===== src/rtl/cpu_defs.sv =====
// Shared CPU definitions for the P7 core: exception codes, fetch address map
// and the NOP encoding used when a fetched word is squashed.
package cpu_defs;

  typedef logic [4:0] exc_code_t;

  localparam exc_code_t EXC_NONE = 5'd0;
  localparam exc_code_t EXC_ADEL = 5'd4;

  localparam logic [31:0] RESET_PC   = 32'h0000_3000;
  localparam logic [31:0] HANDLER_PC = 32'h0000_4180;
  localparam logic [31:0] TEXT_LO    = 32'h0000_3000;
  localparam logic [31:0] TEXT_HI    = 32'h0000_6ffc;

  localparam logic [31:0] NOP_INSTR  = 32'h0000_0000;

  // TEXT_HI is the last legal word address, so the upper bound is inclusive.
  function automatic logic fetch_addr_fault(input logic [31:0] addr,
                                            input logic [31:0] lo,
                                            input logic [31:0] hi);
    return (addr[1:0] != 2'b00) || (addr < lo) || (addr > hi);
  endfunction

endpackage


===== src/rtl/if_fetch_unit_if.sv =====
// Fetch-stage bus: redirect controls from ID/CP0, instruction-memory port and
// the IF-side values captured by the IF/ID register.
interface if_fetch_unit_if;
  logic        enable;
  logic        req;
  logic        eret;
  logic [31:0] epc;
  logic        branch_taken;
  logic [31:0] branch_target;
  logic        id_is_jump;
  logic [31:0] imem_addr;
  logic [31:0] imem_rdata;
  logic [31:0] IF_PC;
  logic [31:0] IF_instr;
  logic [4:0]  IF_ExcCode;
  logic        IF_BD;
  logic [31:0] fetch_cnt;

  modport master (
    input  enable, req, eret, epc, branch_taken, branch_target, id_is_jump,
    input  imem_rdata,
    output imem_addr, IF_PC, IF_instr, IF_ExcCode, IF_BD, fetch_cnt
  );

  modport slave (
    output enable, req, eret, epc, branch_taken, branch_target, id_is_jump,
    output imem_rdata,
    input  imem_addr, IF_PC, IF_instr, IF_ExcCode, IF_BD, fetch_cnt
  );
endinterface


===== src/rtl/npc_mux.sv =====
// Next-PC select. An accepted exception overrides a stall; a stall overrides
// eret, which in turn overrides an ID-stage branch.
module npc_mux #(
  parameter logic [31:0] HANDLER_PC = cpu_defs::HANDLER_PC
) (
  input  logic [31:0] pc,
  input  logic        enable,
  input  logic        req,
  input  logic        eret,
  input  logic [31:0] epc,
  input  logic        branch_taken,
  input  logic [31:0] branch_target,
  output logic [31:0] npc
);

  always_comb begin
    npc = pc + 32'd4;
    if (req)               npc = HANDLER_PC;
    else if (!enable)      npc = pc;
    else if (eret)         npc = epc;
    else if (branch_taken) npc = branch_target;
  end

endmodule


===== src/rtl/if_fetch_unit.sv =====
// Instruction-fetch stage: PC register, fetch qualification and fetch counter.
// Define IF_ADDR_CHECK_EN to enable AdEL generation on misaligned/out-of-text fetches.
module if_fetch_unit #(
  parameter logic [31:0] RESET_PC   = cpu_defs::RESET_PC,
  parameter logic [31:0] HANDLER_PC = cpu_defs::HANDLER_PC,
  parameter logic [31:0] TEXT_LO    = cpu_defs::TEXT_LO,
  parameter logic [31:0] TEXT_HI    = cpu_defs::TEXT_HI
) (
  input logic               clk,
  input logic               reset,
  if_fetch_unit_if.master   bus
);
  import cpu_defs::*;

  logic [31:0] pc;
  logic [31:0] npc;
  logic [31:0] cnt;

  npc_mux #(
    .HANDLER_PC (HANDLER_PC)
  ) u_npc_mux (
    .pc            (pc),
    .enable        (bus.enable),
    .req           (bus.req),
    .eret          (bus.eret),
    .epc           (bus.epc),
    .branch_taken  (bus.branch_taken),
    .branch_target (bus.branch_target),
    .npc           (npc)
  );

  // A cycle that takes an exception does not retire its fetch.
  always_ff @(posedge clk or negedge reset) begin
    if (!reset) begin
      pc  <= RESET_PC;
      cnt <= '0;
    end else begin
      pc <= npc;
      if (bus.enable && !bus.req) cnt <= cnt + 32'd1;
    end
  end

  assign bus.imem_addr = pc;
  assign bus.IF_PC     = pc;
  assign bus.fetch_cnt = cnt;
  assign bus.IF_BD     = bus.id_is_jump & ~bus.eret;

`ifdef IF_ADDR_CHECK_EN
  logic adel;

  assign adel = fetch_addr_fault(pc, TEXT_LO, TEXT_HI);

  // The word behind an eret is squashed entirely, including any fault it carries.
  assign bus.IF_ExcCode = (adel && !bus.eret) ? EXC_ADEL : EXC_NONE;
  assign bus.IF_instr   = (adel || bus.eret) ? NOP_INSTR : bus.imem_rdata;
`else
  logic unused_text_range;

  assign unused_text_range = ^{TEXT_LO, TEXT_HI};
  assign bus.IF_ExcCode    = EXC_NONE;
  assign bus.IF_instr      = bus.imem_rdata;
`endif

endmodule


===== src/flat_wrapper.sv =====
// flat-port wrapper written by rule: the top's interface ports become plain ports
module if_fetch_unit_flat import cpu_defs::*;
#(
  parameter logic [31:0] RESET_PC   = cpu_defs::RESET_PC,
  parameter logic [31:0] HANDLER_PC = cpu_defs::HANDLER_PC,
  parameter logic [31:0] TEXT_LO    = cpu_defs::TEXT_LO,
  parameter logic [31:0] TEXT_HI    = cpu_defs::TEXT_HI
)
  (clk, reset, bus_enable, bus_req, bus_eret, bus_epc, bus_branch_taken, bus_branch_target, bus_id_is_jump, bus_imem_rdata, bus_imem_addr, bus_IF_PC, bus_IF_instr, bus_IF_ExcCode, bus_IF_BD, bus_fetch_cnt);
  if_fetch_unit_if bus_i ();
  input logic clk;
  input logic reset;
  input wire logic [$bits(bus_i.enable)-1:0] bus_enable;
  input wire logic [$bits(bus_i.req)-1:0] bus_req;
  input wire logic [$bits(bus_i.eret)-1:0] bus_eret;
  input wire logic [$bits(bus_i.epc)-1:0] bus_epc;
  input wire logic [$bits(bus_i.branch_taken)-1:0] bus_branch_taken;
  input wire logic [$bits(bus_i.branch_target)-1:0] bus_branch_target;
  input wire logic [$bits(bus_i.id_is_jump)-1:0] bus_id_is_jump;
  input wire logic [$bits(bus_i.imem_rdata)-1:0] bus_imem_rdata;
  output wire logic [$bits(bus_i.imem_addr)-1:0] bus_imem_addr;
  output wire logic [$bits(bus_i.IF_PC)-1:0] bus_IF_PC;
  output wire logic [$bits(bus_i.IF_instr)-1:0] bus_IF_instr;
  output wire logic [$bits(bus_i.IF_ExcCode)-1:0] bus_IF_ExcCode;
  output wire logic [$bits(bus_i.IF_BD)-1:0] bus_IF_BD;
  output wire logic [$bits(bus_i.fetch_cnt)-1:0] bus_fetch_cnt;
  assign bus_i.enable = bus_enable;
  assign bus_i.req = bus_req;
  assign bus_i.eret = bus_eret;
  assign bus_i.epc = bus_epc;
  assign bus_i.branch_taken = bus_branch_taken;
  assign bus_i.branch_target = bus_branch_target;
  assign bus_i.id_is_jump = bus_id_is_jump;
  assign bus_i.imem_rdata = bus_imem_rdata;
  assign bus_imem_addr = bus_i.imem_addr;
  assign bus_IF_PC = bus_i.IF_PC;
  assign bus_IF_instr = bus_i.IF_instr;
  assign bus_IF_ExcCode = bus_i.IF_ExcCode;
  assign bus_IF_BD = bus_i.IF_BD;
  assign bus_fetch_cnt = bus_i.fetch_cnt;
  if_fetch_unit #(.RESET_PC(RESET_PC), .HANDLER_PC(HANDLER_PC), .TEXT_LO(TEXT_LO), .TEXT_HI(TEXT_HI)) u_core (.clk(clk), .reset(reset), .bus(bus_i));
endmodule

===== config.mk =====
export PLATFORM = asap7
export DESIGN_NAME = if_fetch_unit_flat
export DESIGN_NICKNAME = d
export VERILOG_FILES = /design/src/rtl/cpu_defs.sv /design/src/rtl/if_fetch_unit_if.sv /design/src/rtl/npc_mux.sv /design/src/rtl/if_fetch_unit.sv /design/src/flat_wrapper.sv
export SDC_FILE = /design/constraint.sdc
export NUM_CORES = 1
export LEC_CHECK = 0
export BUFFER_PORTS_ARGS = -buffer_cell BUFx2_ASAP7_75t_R
export CAP_MARGIN = 20
export CORE_AREA = 0.8 0.8 12.4 12.6
export CORNER = TC
export CTS_BUF_LIST = BUFx2_ASAP7_75t_R
export CTS_CLUSTER_DIAMETER = 25
export DETAILED_ROUTE_END_ITERATION = 7
export DIE_AREA = 0 0 13.2 13.4
export PLACE_DENSITY = 0.91
export SYNTH_ARGS = -nofsm -noshare
export SYNTH_HDL_FRONTEND = slang
export SYNTH_SLANG_ARGS = --single-unit

===== constraint.sdc =====
# times in ps, capacitances in fF
create_clock -name clk -period 355 [get_ports clk]
set_input_delay 71 -clock clk [delete_from_list [all_inputs] [get_ports clk]]
set_output_delay 71 -clock clk [all_outputs]
set_load 2 [all_outputs]

== After elaboration in Yosys (flattened, before gate mapping) ==
Cells that the tools add are included.
Word-level totals
  bits in registers: 64
  bits of input ports: 103
  output and inout port bits: 134
  logic and storage cells: 13
Cells by class
  add/subtract/negate cells: 2
  multiplexer cells: 4
  bitwise logic cells: 2
  reduce and logical (&&, ||, !) cells: 3
Operator list (count)
  $mux 32: 4
  $add 32x1->32 const B: 1
  $add 32x3->32 const B: 1
  $reduce_bool 2->1: 1
  $and 1x1->1: 1
  $logic_and 1x1->1: 1
  $logic_not 1->1: 1
  $not 1->1: 1

== Longest topological paths before layout ==
Gate-level depths: netlist of run 1.
  depth in word-level cells: 5
  mapped depth: 7
  depth with buffers taken out: 5

== By module ==
Synthesis of run 1 repeated with hierarchy kept, for this count alone.
Unflattened totals
  cell total of the unflattened synthesis: 592
  area, all modules: 74.241 sq um
Modules (own cells, without submodules)
  if_fetch_unit: times used 1, cells an instance 300, area an instance 44.134 sq um, seq. area each 24.261 sq um
  npc_mux: times used 1, cells an instance 292, area an instance 30.108 sq um, seq. area each 0.000 sq um

== Worst setup path after synthesis of run 1 ==
No wires, ideal clock.
  path type: register to register
  start: register u_core.cnt[4], in the netlist u_core.bus.fetch_cnt[4]
  end: register u_core.cnt[26], in the netlist u_core.bus.fetch_cnt[26]
  library setup time: 27.7 ps
  arrival time: 302.4 ps
  data required time: 327.3 ps
  slack: 24.9 ps
  cell stages (with the launch flop): 6
  buffers on the path: 0
  clock period less this slack: 330.1 ps
  cells stage by stage: DFFASRHQNx1 OR5x1 OR5x1 OR5x1 OR4x1 XNOR2x1
On the way
  word-level cells in the longest chain between the ends: 1
Ends and longest elaborated chain
  start, declared: RTL line if_fetch_unit.sv:17  | logic [31:0] cnt;
  start signal, assigned: RTL line if_fetch_unit.sv:39  | if (bus.enable && !bus.req) cnt <= cnt + 32'd1;
  $add 32x1->32: RTL line if_fetch_unit.sv:39
No other way between the ends.
A chain may end at the register's enable or synchronous reset.

== Final worst setup path of run 1 ==
  start: register u_core.pc[4], in the netlist u_core.bus.IF_PC[4]
  end: register u_core.pc[29], in the netlist u_core.bus.IF_PC[29]
On the way
  word-level cells in the longest chain between the ends: 5
Ends and longest elaborated chain
  start, declared: RTL line if_fetch_unit.sv:15  | logic [31:0] pc;
  start signal, assigned: RTL line if_fetch_unit.sv:38  | pc <= npc;
  $add 32x3->32: RTL line npc_mux.sv:17  | npc = pc + 32'd4;
  $mux 32: RTL line npc_mux.sv:21  | else if (branch_taken) npc = branch_target;
  $mux 32: RTL line npc_mux.sv:20  | else if (eret) npc = epc;
  $mux 32: RTL line npc_mux.sv:19  | else if (!enable) npc = pc;
  $mux 32: RTL line npc_mux.sv:18  | if (req) npc = HANDLER_PC;
No other way between the ends. The select of a mux whose other input is x is not followed.

==> flow_summary.yaml, run 1 <==
sta:
  worst_pin_slew_ps: 167.3
  fin_skew_ps: 6.434
  clock.fmax_ghz: 2.924
  setup_violations: 0
  final.setup.tns_ps: 0
  min_period_ps: 342.0
  rsz0062_at_grt: "no"
  finalHoldViolCount: 0
  slew_headroom_pct: 47.73
  drv_slew: 0
  finalCritPeriodShare_pct: 96.35
drt:
  route.detailed.wl_per_inst_um: 2.107
  drt_iter0_drc: 133
  drc_errors: 0
  route.vias.total: 5499
  wl_um: 1591
  viasPerCell: 7.283
  ant_nets: 0
  firstDrtPassIters: 4
grt:
  grt_max_degree: 39
  grt_pass1_vias: 5056
  grt_usage_pct: 10.89
  grt_first_pass_wirelength_um: 2488
  grt-ovfl-total: 0
clock_tree:
  clock_latency_ps: 63
  cts_buffers: 9
  cts_hold_buffers: 0
  clk_pin_slew_ps: 34
  post_cts_resized: 0
  htree_num_levels: 3
  clock-sinks: 64
  cts_tree: "done"
  cts_setup_buffers: 0
  cts_root_buf: "BUFx2"
  clockBufferDepth: 2
placed_design:
  hpwl_um: 1250
  gp_congestion: 0.5874
  dp_cells: 740
  placed_cell_area_sq_um: 77.61
  port_buffers: 167
worst_setup_path:
  reg2reg_slack_ps: 13
  critical_path_class: "register to register"
  startpoint_type: "register"
  cpPeakStageDelay_ps: 74
  cp.arrival_ps: 400
  critPathBufInv: 0
  crit_family: "simple AND/OR/NAND/NOR gates"
  r2r_cells: 5
  crit-reg2reg-capture: "u_core.bus.IF_PC[29]"
  slowest_stage: "DFFASRHQNx1"
  crit_fanout: 10
  required_ps: 413
  cp_cell_sequence: "OR5x1, OR3x1, OR4x1, AO21x1, AO221x1"
  r2r_start: "u_core.bus.IF_PC[4]"
  end_kind: "register"
synthesis:
  synth-seq-cells: 64
  syn-instance-count: 497
  ys_top_cells_by_count: "BUFx2, INVx1, DFFASRHQNx1"
  synth_top_cell_area_share_pct: 37.15
  synth_top_area_cell: "DFFASRHQNx1"
  synth_area_leaders: "DFFASRHQNx1, BUFx2, XNOR2x2"
  ys_seq_area_share_pct: 37.15
  synthSimpleGateAreaFrac_pct: 17.44
  synth-adder-area-share_pct: 0
  avgSynthCellArea_sq_um: 0.1314
  synth_ff_type: "DFFASRHQNx1"
  synth_warnings: 1
  synth.distinct_cells: 32
  yosys.cell_count.top_type: "BUFx2"
  synth_comb_area_leader: "compound AO/OA/AOI/OAI gates"
  synthArstFlopShare_pct: 100.0
  synth_xor_xnor_area_share_pct: 7.948
  synth_compound_gate_area_share_pct: 22.08
  syn_area_sq_um: 65.30
pwr:
  peakVddDrop_mv: 2.420
  p_total_uw: 529.4
  leakagePower_uw: 0.05366
  power.density_nw_per_um2: 6730
die:
  start_util_pct: 48.67
  io_pins: 237
  die_x_um: 13.20
  core_region_area_sq_um: 134.2
  num_rows: 43
  dieArea_sq_um: 176.9
  die_y_um: 13.40
min_path:
  hold_depth: 3
  worst_hold_startpoint: "bus_branch_target[8]"
  hold_class: "input pin to register"
  whs_endpoint: "u_core.bus.IF_PC[8]"
finish:
  area_growth_pct: 20.45
  fin_util_pct: 58.63
  final_nets: 768
  drive_gt1_share_pct: 40.81
  fin_area_sq_um: 78.66
  instances_no_fill: 755
  antenna_cells: 0
job:
  cap_viol_max_count: 0
status:
  outcome: "completed"
[sequential cells by signal, summed over array words and instances (netlist names)]
| name | count |
|---|---|
| u_core.bus.fetch_cnt | 32 |
| u_core.bus.IF_PC | 32 |
[metal layers]
layer	routed length [um]	vias to the layer above	track usage, %
M7	0	-	0
M6	1	0	0.1441
M5	93	8	4.507
M4	235	151	3.873
M3	751	545	21.36
M2	510	2874	23.70
M1	-	1921	-
[placed cells by master, fill, tap and decap left out, types with 3 or more instances in the layout]
cell type / count
INVx2: 3
AO21x1: 24
AO22x1: 20
AND3x1: 3
TIEHIx1: 64
OR3x1: 23
BUFx3: 17
OA211x2: 10
AOI221x1: 5
OAI21x1: 10
OA21x2: 10
OR2x2: 10
AOI22x1: 7
BUFx2: 177
NOR2x1: 13
AOI21x1: 7
AO32x1: 4
AND2x2: 13
TIELOx1: 5
DFFASRHQNx1: 64
NAND2x1: 11
XNOR2x1: 4
OR4x1: 28
XNOR2x2: 28
AO221x1: 12
AND4x1: 3
OR5x1: 12
INVx1: 69
AOI211x1: 5
[area by class of cell]
| class | instances | area [sq um] |
|---|---|---|
| Tie cell | 69 | 3.018 |
| Fill cell | 662 | 55.51 |
| Inverter | 69 | 3.018 |
| Timing Repair Buffer | 185 | 13.81 |
| Sequential cell | 64 | 24.26 |
| Clock inverter | 5 | 0.3208 |
| Multi-Input combinational cell | 267 | 31.00 |
| Tap cell | 86 | 2.508 |
| Clock buffer | 10 | 0.7290 |
[per-stage QoR]
| stage | worst slack (ps) | hold WS (ps) |
|---|---|---|
| after floorplan | 24.93 | 44.33 |
| after global placement | 29.91 | 67.50 |
| after detailed placement | 22.26 | 67.71 |
| after CTS | 16.03 | 31.58 |
| after global routing | 7.817 | 28.35 |
| final | 12.95 | 34.22 |
[cell families after synthesis]
group | after synthesis
AOI/OAI and AO/OA | 116
xor gates and xnor gates | 32
buffers and inverters | 164
DFF | 64
other | 2
and+or+nand+nor | 119
[worst min-delay path, cell delays in order]
cell and delay (ps):
BUFx2 17, AOI221x1 15, AOI22x1 13
[power by group]
group | internal, uW | switching (uW)
registers | 191 | 25.0
clock network | 32.5 | 76.3
logic | 101 | 103
total | 325 | 204
[worst max-delay path by stage]
| stage | to | cells past startpoint | from |
|---|---|---|---|
| after floorplan | u_core.bus.fetch_cnt[26] | 5 | u_core.bus.fetch_cnt[4] |
| after global placement | u_core.bus.IF_PC[30] | 5 | u_core.bus.IF_PC[4] |
| after detailed placement | u_core.bus.IF_PC[30] | 5 | u_core.bus.IF_PC[4] |
| after CTS | u_core.bus.IF_PC[29] | 5 | u_core.bus.IF_PC[4] |
| after global routing | u_core.bus.IF_PC[29] | 5 | u_core.bus.IF_PC[4] |
| final | u_core.bus.IF_PC[29] | 5 | u_core.bus.IF_PC[4] |
Note: power is estimated with default switching activity, not from simulation.
==> run 2, diff against run 1 <==
- RECOVER_POWER: unset -> 25
==> run 2 against run 1 <==
  * Critical path depth unchanged
  * Hold slack got worse by 0.20 ps
  * Combinational power about the same
  * Cell area is essentially flat
  * Cell count stayed put
  * Sequential share of layout area barely moved
  * Sequential cell count did not move
  * Critical endpoint unchanged
==> flow_summary.yaml, run 2 (same netlist as run 1, synthesis figures left out) <==
status:
  outcome: "completed"
worst_setup_path:
  crit_fanout: 10
  end_kind: "register"
  startpoint_type: "register"
  critical_path_class: "register to register"
  cpPeakStageDelay_ps: 73
  required_ps: 414
  r2r_cells: 5
  reg2reg_slack_ps: 15
  slowest_stage: "DFFASRHQNx1"
  cp_cell_sequence: "OR5x1, OR3x1, OR4x1, AO21x1, AO221x1"
  cp.arrival_ps: 399
  r2r_start: "u_core.bus.IF_PC[4]"
  crit-reg2reg-capture: "u_core.bus.IF_PC[29]"
finish:
  final_nets: 768
  num-fill-cells: 663
  drive_gt1_share_pct: 40.81
  final_common_cell: "BUFx2"
  area_growth_pct: 20.41
  regArea_sq_um: 24.26
  multiInputGateArea_sq_um: 31.00
  instances_no_fill: 755
  layout_common_cells: "BUFx2, INVx1, DFFASRHQNx1, TIEHIx1"
  antenna_cells: 0
sta:
  timing.hold.ws_ps: 34.02
  final.setup.tns_ps: 0
  min_period_ps: 340.1
  drv_slew: 0
  finalCritPeriodShare_pct: 95.81
  rsz0062_at_grt: "no"
  slew_headroom_pct: 47.91
  finalHoldViolCount: 0
  worst_pin_slew_ps: 166.7
  fin_skew_ps: 6.486
  setup_violations: 0
  clock.fmax_ghz: 2.940
clock_tree:
  clock-sinks: 64
  cts_tree: "done"
  htree_num_levels: 3
  clock_latency_ps: 63
  cts_hold_buffers: 0
  clockBufferDepth: 2
  cts_buffers: 9
  cts_root_buf: "BUFx2"
  cts_setup_buffers: 0
  post_cts_resized: 0
  clk_pin_slew_ps: 33
grt:
  grt_first_pass_wirelength_um: 2488
  grt_usage_pct: 10.89
  grt_max_degree: 39
  grt_pass1_vias: 5056
  grt-ovfl-total: 0
drt:
  route.vias.total: 5492
  viasPerCell: 7.274
  ant_nets: 0
  drc_errors: 0
  firstDrtPassIters: 4
  wl_um: 1587
  route.detailed.wl_per_inst_um: 2.102
  drt_iter0_drc: 129
job:
  cap_viol_max_count: 0
placed_design:
  gp_congestion: 0.5874
  hpwl_um: 1250
  dp_cells: 740
  port_buffers: 167
die:
  dieArea_sq_um: 176.9
  io_pins: 237
  start_util_pct: 48.67
  die_x_um: 13.20
  core_region_area_sq_um: 134.2
  num_rows: 43
  die_y_um: 13.40
pwr:
  p_total_uw: 528.8
  power.density_nw_per_um2: 6725
  leakagePower_uw: 0.05359
  peakVddDrop_mv: 2.402
min_path:
  hold_class: "input pin to async pin"
run 2: changes by cell type in the layout (fill, tap and decap cells not counted):
| cell | before | now |
|---|---|---|
| BUFx2 | 177 | 179 |
| BUFx3 | 17 | 15 |
run 2: final cells by class:
class	count	area share [%]
tie cells	69	3.838
flip-flops and latches	64	30.85
well taps	86	3.189
repair buffers	185	17.52
clock inverters	5	0.4079
inverters	69	3.838
multi-input cells	267	39.42
clock buffers	10	0.9271
run 2: worst max-delay path: cells and delay by family (launching register included):
kind            cells  cell delay, ps
simple gates        3             198
flops               1              73
compound gates      2              61
run 2: how the worst max path moves through the flow:
stage	start	end	slack [ps]
3_3_place_gp	u_core.bus.IF_PC[4]	u_core.bus.IF_PC[30]	30
5_1_grt	u_core.bus.IF_PC[4]	u_core.bus.IF_PC[29]	8
6_report	u_core.bus.IF_PC[4]	u_core.bus.IF_PC[29]	15
2_1_floorplan	u_core.bus.fetch_cnt[4]	u_core.bus.fetch_cnt[26]	25
3_5_place_dp	u_core.bus.IF_PC[4]	u_core.bus.IF_PC[30]	22
4_1_cts	u_core.bus.IF_PC[4]	u_core.bus.IF_PC[29]	16
run 2: metrics by stage:
step                cell area (sq um)  util (%)  worst slack, ps
detailed placement              77.61     57.85            22.26
CTS                             78.66     58.63            16.03
global route                    78.63     58.61            7.817
finish                          78.63     58.61            14.87
floorplan                       68.23         -            24.93
global placement                77.61     57.85            29.91
run 2: layer usage:
layer	wire length [um]	vias to the layer above	global-route usage, %
M1	-	1921	-
M2	511	2891	23.70
M3	744	524	21.36
M4	233	148	3.873
M5	95	8	4.507
M6	1	0	0.1441
M7	0	-	0
run 2: report_power, final:
part | leakage (uW) | switching [uW] | internal [uW]
Combinational | 0.0420 | 102 | 101
Sequential | 0.0106 | 25.1 | 191
Clock | 0.000989 | 76.2 | 32.5
Total | 0.0536 | 204 | 325
==> run 3, diff against run 2 <==
- CORE_AREA: 0.8 0.8 12.4 12.6 -> 0.8 0.8 12.9 13.1
- DIE_AREA: 0 0 13.2 13.4 -> 0 0 13.7 13.9
- PLACE_DENSITY: 0.91 -> 0.92
- SYNTH_HIERARCHICAL: unset -> 1
- SYNTH_MINIMUM_KEEP_SIZE: unset -> 0
==> run 3 against run 2 <==
  * Clock-buffer cell count rose by 1
  * Global-route usage is 0.34 points higher
  * First-iteration DRC count down 11%
  * Fmax rose by 6.1%
  * Combinational power up 11%
  * Via count grew 10%
  * Clock power is 5% higher
  * Power is 5.4% higher
  * Cell count up 13%
  * Core utilization rose by 1.1 points
  * Clock skew grew 0.35 ps
  * Critical path type unchanged
==> flow_summary.yaml, run 3 <==
pwr:
  leakagePower_uw: 0.06219
  power.density_nw_per_um2: 6383
  peakVddDrop_mv: 2.177
status:
  outcome: "completed"
synthesis:
  synth-seq-cells: 64
  ys_top_cells_by_count: "BUFx2, INVx1, DFFASRHQNx1"
  ys_seq_area_share_pct: 32.68
  synth_area_leaders: "DFFASRHQNx1, BUFx2, OA21x2"
  synth.distinct_cells: 42
  synth_ff_type: "DFFASRHQNx1"
  yosys.cell_count.top_type: "BUFx2"
  syn-instance-count: 592
  avgSynthCellArea_sq_um: 0.1254
  syn_area_sq_um: 74.24
  synth_top_area_cell: "DFFASRHQNx1"
  synthArstFlopShare_pct: 100.0
  synth_warnings: 34
  synth_top_cell_area_share_pct: 32.68
clock_tree:
  cts_root_buf: "BUFx2"
  cts_tree: "done"
  cts_buffers: 9
  clock_latency_ps: 67
  cts_hold_buffers: 0
  clockBufferDepth: 2
  cts_setup_buffers: 0
  clk_pin_slew_ps: 35
  htree_num_levels: 3
  clock-sinks: 64
  post_cts_resized: 0
finish:
  fin_util_pct: 59.67
  area_growth_pct: 17.60
  instances_no_fill: 852
  layout_common_cells: "BUFx2, INVx1, DFFASRHQNx1, TIEHIx1, OA21x2"
  final_common_cell: "BUFx2"
  antenna_cells: 0
  final_nets: 860
  drive_gt1_share_pct: 47.77
min_path:
  hold_class: "input pin to async pin"
worst_setup_path:
  startpoint_type: "register"
  cpPeakStageDelay_ps: 62
  crit_end: "u_core/bus.IF_PC[25]"
  cp_common_cell: "AND4x2"
  critical_path_class: "register to register"
  required_ps: 404
  r2r_cells: 6
  crit-reg2reg-capture: "u_core/bus.IF_PC[25]"
  r2r_start: "u_core/bus.IF_PC[9]"
  crit_family: "simple AND/OR/NAND/NOR gates"
  critPathBufInv: 1
  critPathLaunch: "u_core/bus.IF_PC[9]"
  worst-path-stages: 6
  cp.arrival_ps: 369
  end_kind: "register"
  reg2reg_slack_ps: 34
  crit_fanout: 8
  cp_cell_sequence: "INVx1, AND4x2, AND4x2, AND4x1, AND5x2, OA31x2"
  slowest_stage: "DFFASRHQNx1"
drt:
  wl_m4_um: 245
  wl_m2_um: 576
  route.vias.total: 6064
  route.detailed.wl_per_inst_um: 2.058
  ant_nets: 0
  m3RoutedLength_um: 852
  wl_um: 1753
  drt_iter0_drc: 115
  firstDrtPassIters: 4
  viasPerCell: 7.117
  drc_errors: 0
grt:
  grt_usage_pct: 11.22
  grt-ovfl-total: 0
  grt_first_pass_wirelength_um: 2734
  grt_max_degree: 44
  grt_pass1_vias: 5634
placed_design:
  post-place-ws_ps: 43.22
  port_buffers: 167
  hpwl_um: 1368
  gp_congestion: 0.5808
  dp_cells: 836
sta:
  finalCritPeriodShare_pct: 90.32
  fin_skew_ps: 6.840
  rsz0062_at_grt: "no"
  setup_violations: 0
  fin_ws_ps: 34.38
  finalHoldViolCount: 0
  worst_pin_slew_ps: 129.4
  min_period_ps: 320.6
  drv_slew: 0
  timing.hold.ws_ps: 10.78
  slew_headroom_pct: 59.55
  final.setup.tns_ps: 0
  clock.fmax_ghz: 3.119
die:
  die_x_um: 13.70
  dieArea_sq_um: 190.4
  core_region_area_sq_um: 146.3
  start_util_pct: 50.74
  num_rows: 45
  io_pins: 237
  die_y_um: 13.90
job:
  cap_viol_max_count: 0
-- run 3: changes by cell type in the layout (fill, tap and decap cells not counted), sizes merged, moves of 8 or more --
cell / previous run / this run
OA21: 10 / 56
AO22: 20 / 2
INV: 74 / 92
AND3: 3 / 18
AND4: 3 / 17
XOR2: 0 / 12
AO21: 24 / 35
AND5: 1 / 10
OA211: 10 / 18
-- run 3: where the power goes --
part	internal, uW	switching, uW	leakage (uW)
clock	35.2	79.2	0.00106
combinational	110	117	0.0505
sequential	191	25.0	0.0106
total	336	221	0.0622
-- run 3: area by class of cell --
cell class | instances | area [sq um]
tap | 90 | 2.624
sequential | 64 | 24.26
clock buffer | 11 | 0.8019
multi-input combinational | 342 | 38.77
tie | 69 | 3.018
inverter | 87 | 3.820
clock inverter | 5 | 0.3208
fill | 738 | 59.01
timing repair buffer | 184 | 13.69
-- run 3: logic make-up after synthesis --
group                  synth area share, %
buffers and inverters                14.98
AND/OR/NAND/NOR                      21.17
AO/OA/AOI/OAI                        20.97
flip-flops                           32.68
XOR/XNOR                             10.07
other                               0.1178
-- run 3: metrics by stage --
| stage | area (sq um) | power, uW |
|---|---|---|
| detailed placement | 86.21 | 448.4 |
| floorplan | 77.17 | 390.6 |
| global placement | 86.21 | 445.6 |
| finish | 87.31 | 557.3 |
| global route | 87.31 | 579.1 |
| CTS | 87.33 | 558.2 |
-- run 3: worst register-to-register path: stages, from the launching register on --
cell and delay [ps]:
DFFASRHQNx1 62, INVx1 35, AND4x2 47, AND4x2 47, AND4x1 42, AND5x2 43
OA31x2 27
-- run 3: how the worst min path moves through the flow --
stage	slack (ps)	from	endpoint
global placement	77	u_core/bus.fetch_cnt[20]	u_core/bus.fetch_cnt[20]
CTS	9	reset	u_core/bus.fetch_cnt[27]
finish	11	reset	u_core/bus.fetch_cnt[27]
global route	6	reset	u_core/bus.fetch_cnt[27]
detailed placement	79	u_core/bus.fetch_cnt[20]	u_core/bus.fetch_cnt[20]
floorplan	44	reset	u_core/bus.IF_PC[12]
-- run 3: metal layers --
metal / share of wire, % / vias up / global-route usage [%]
M2: 33 / 3146 / 23.91
M6: 0.11 / 0 / 0.3689
M5: 4.3 / 22 / 3.725
M7: 0 / - / 0
M3: 49 / 527 / 22.41
M1: - / 2230 / -
M4: 14 / 139 / 4.697
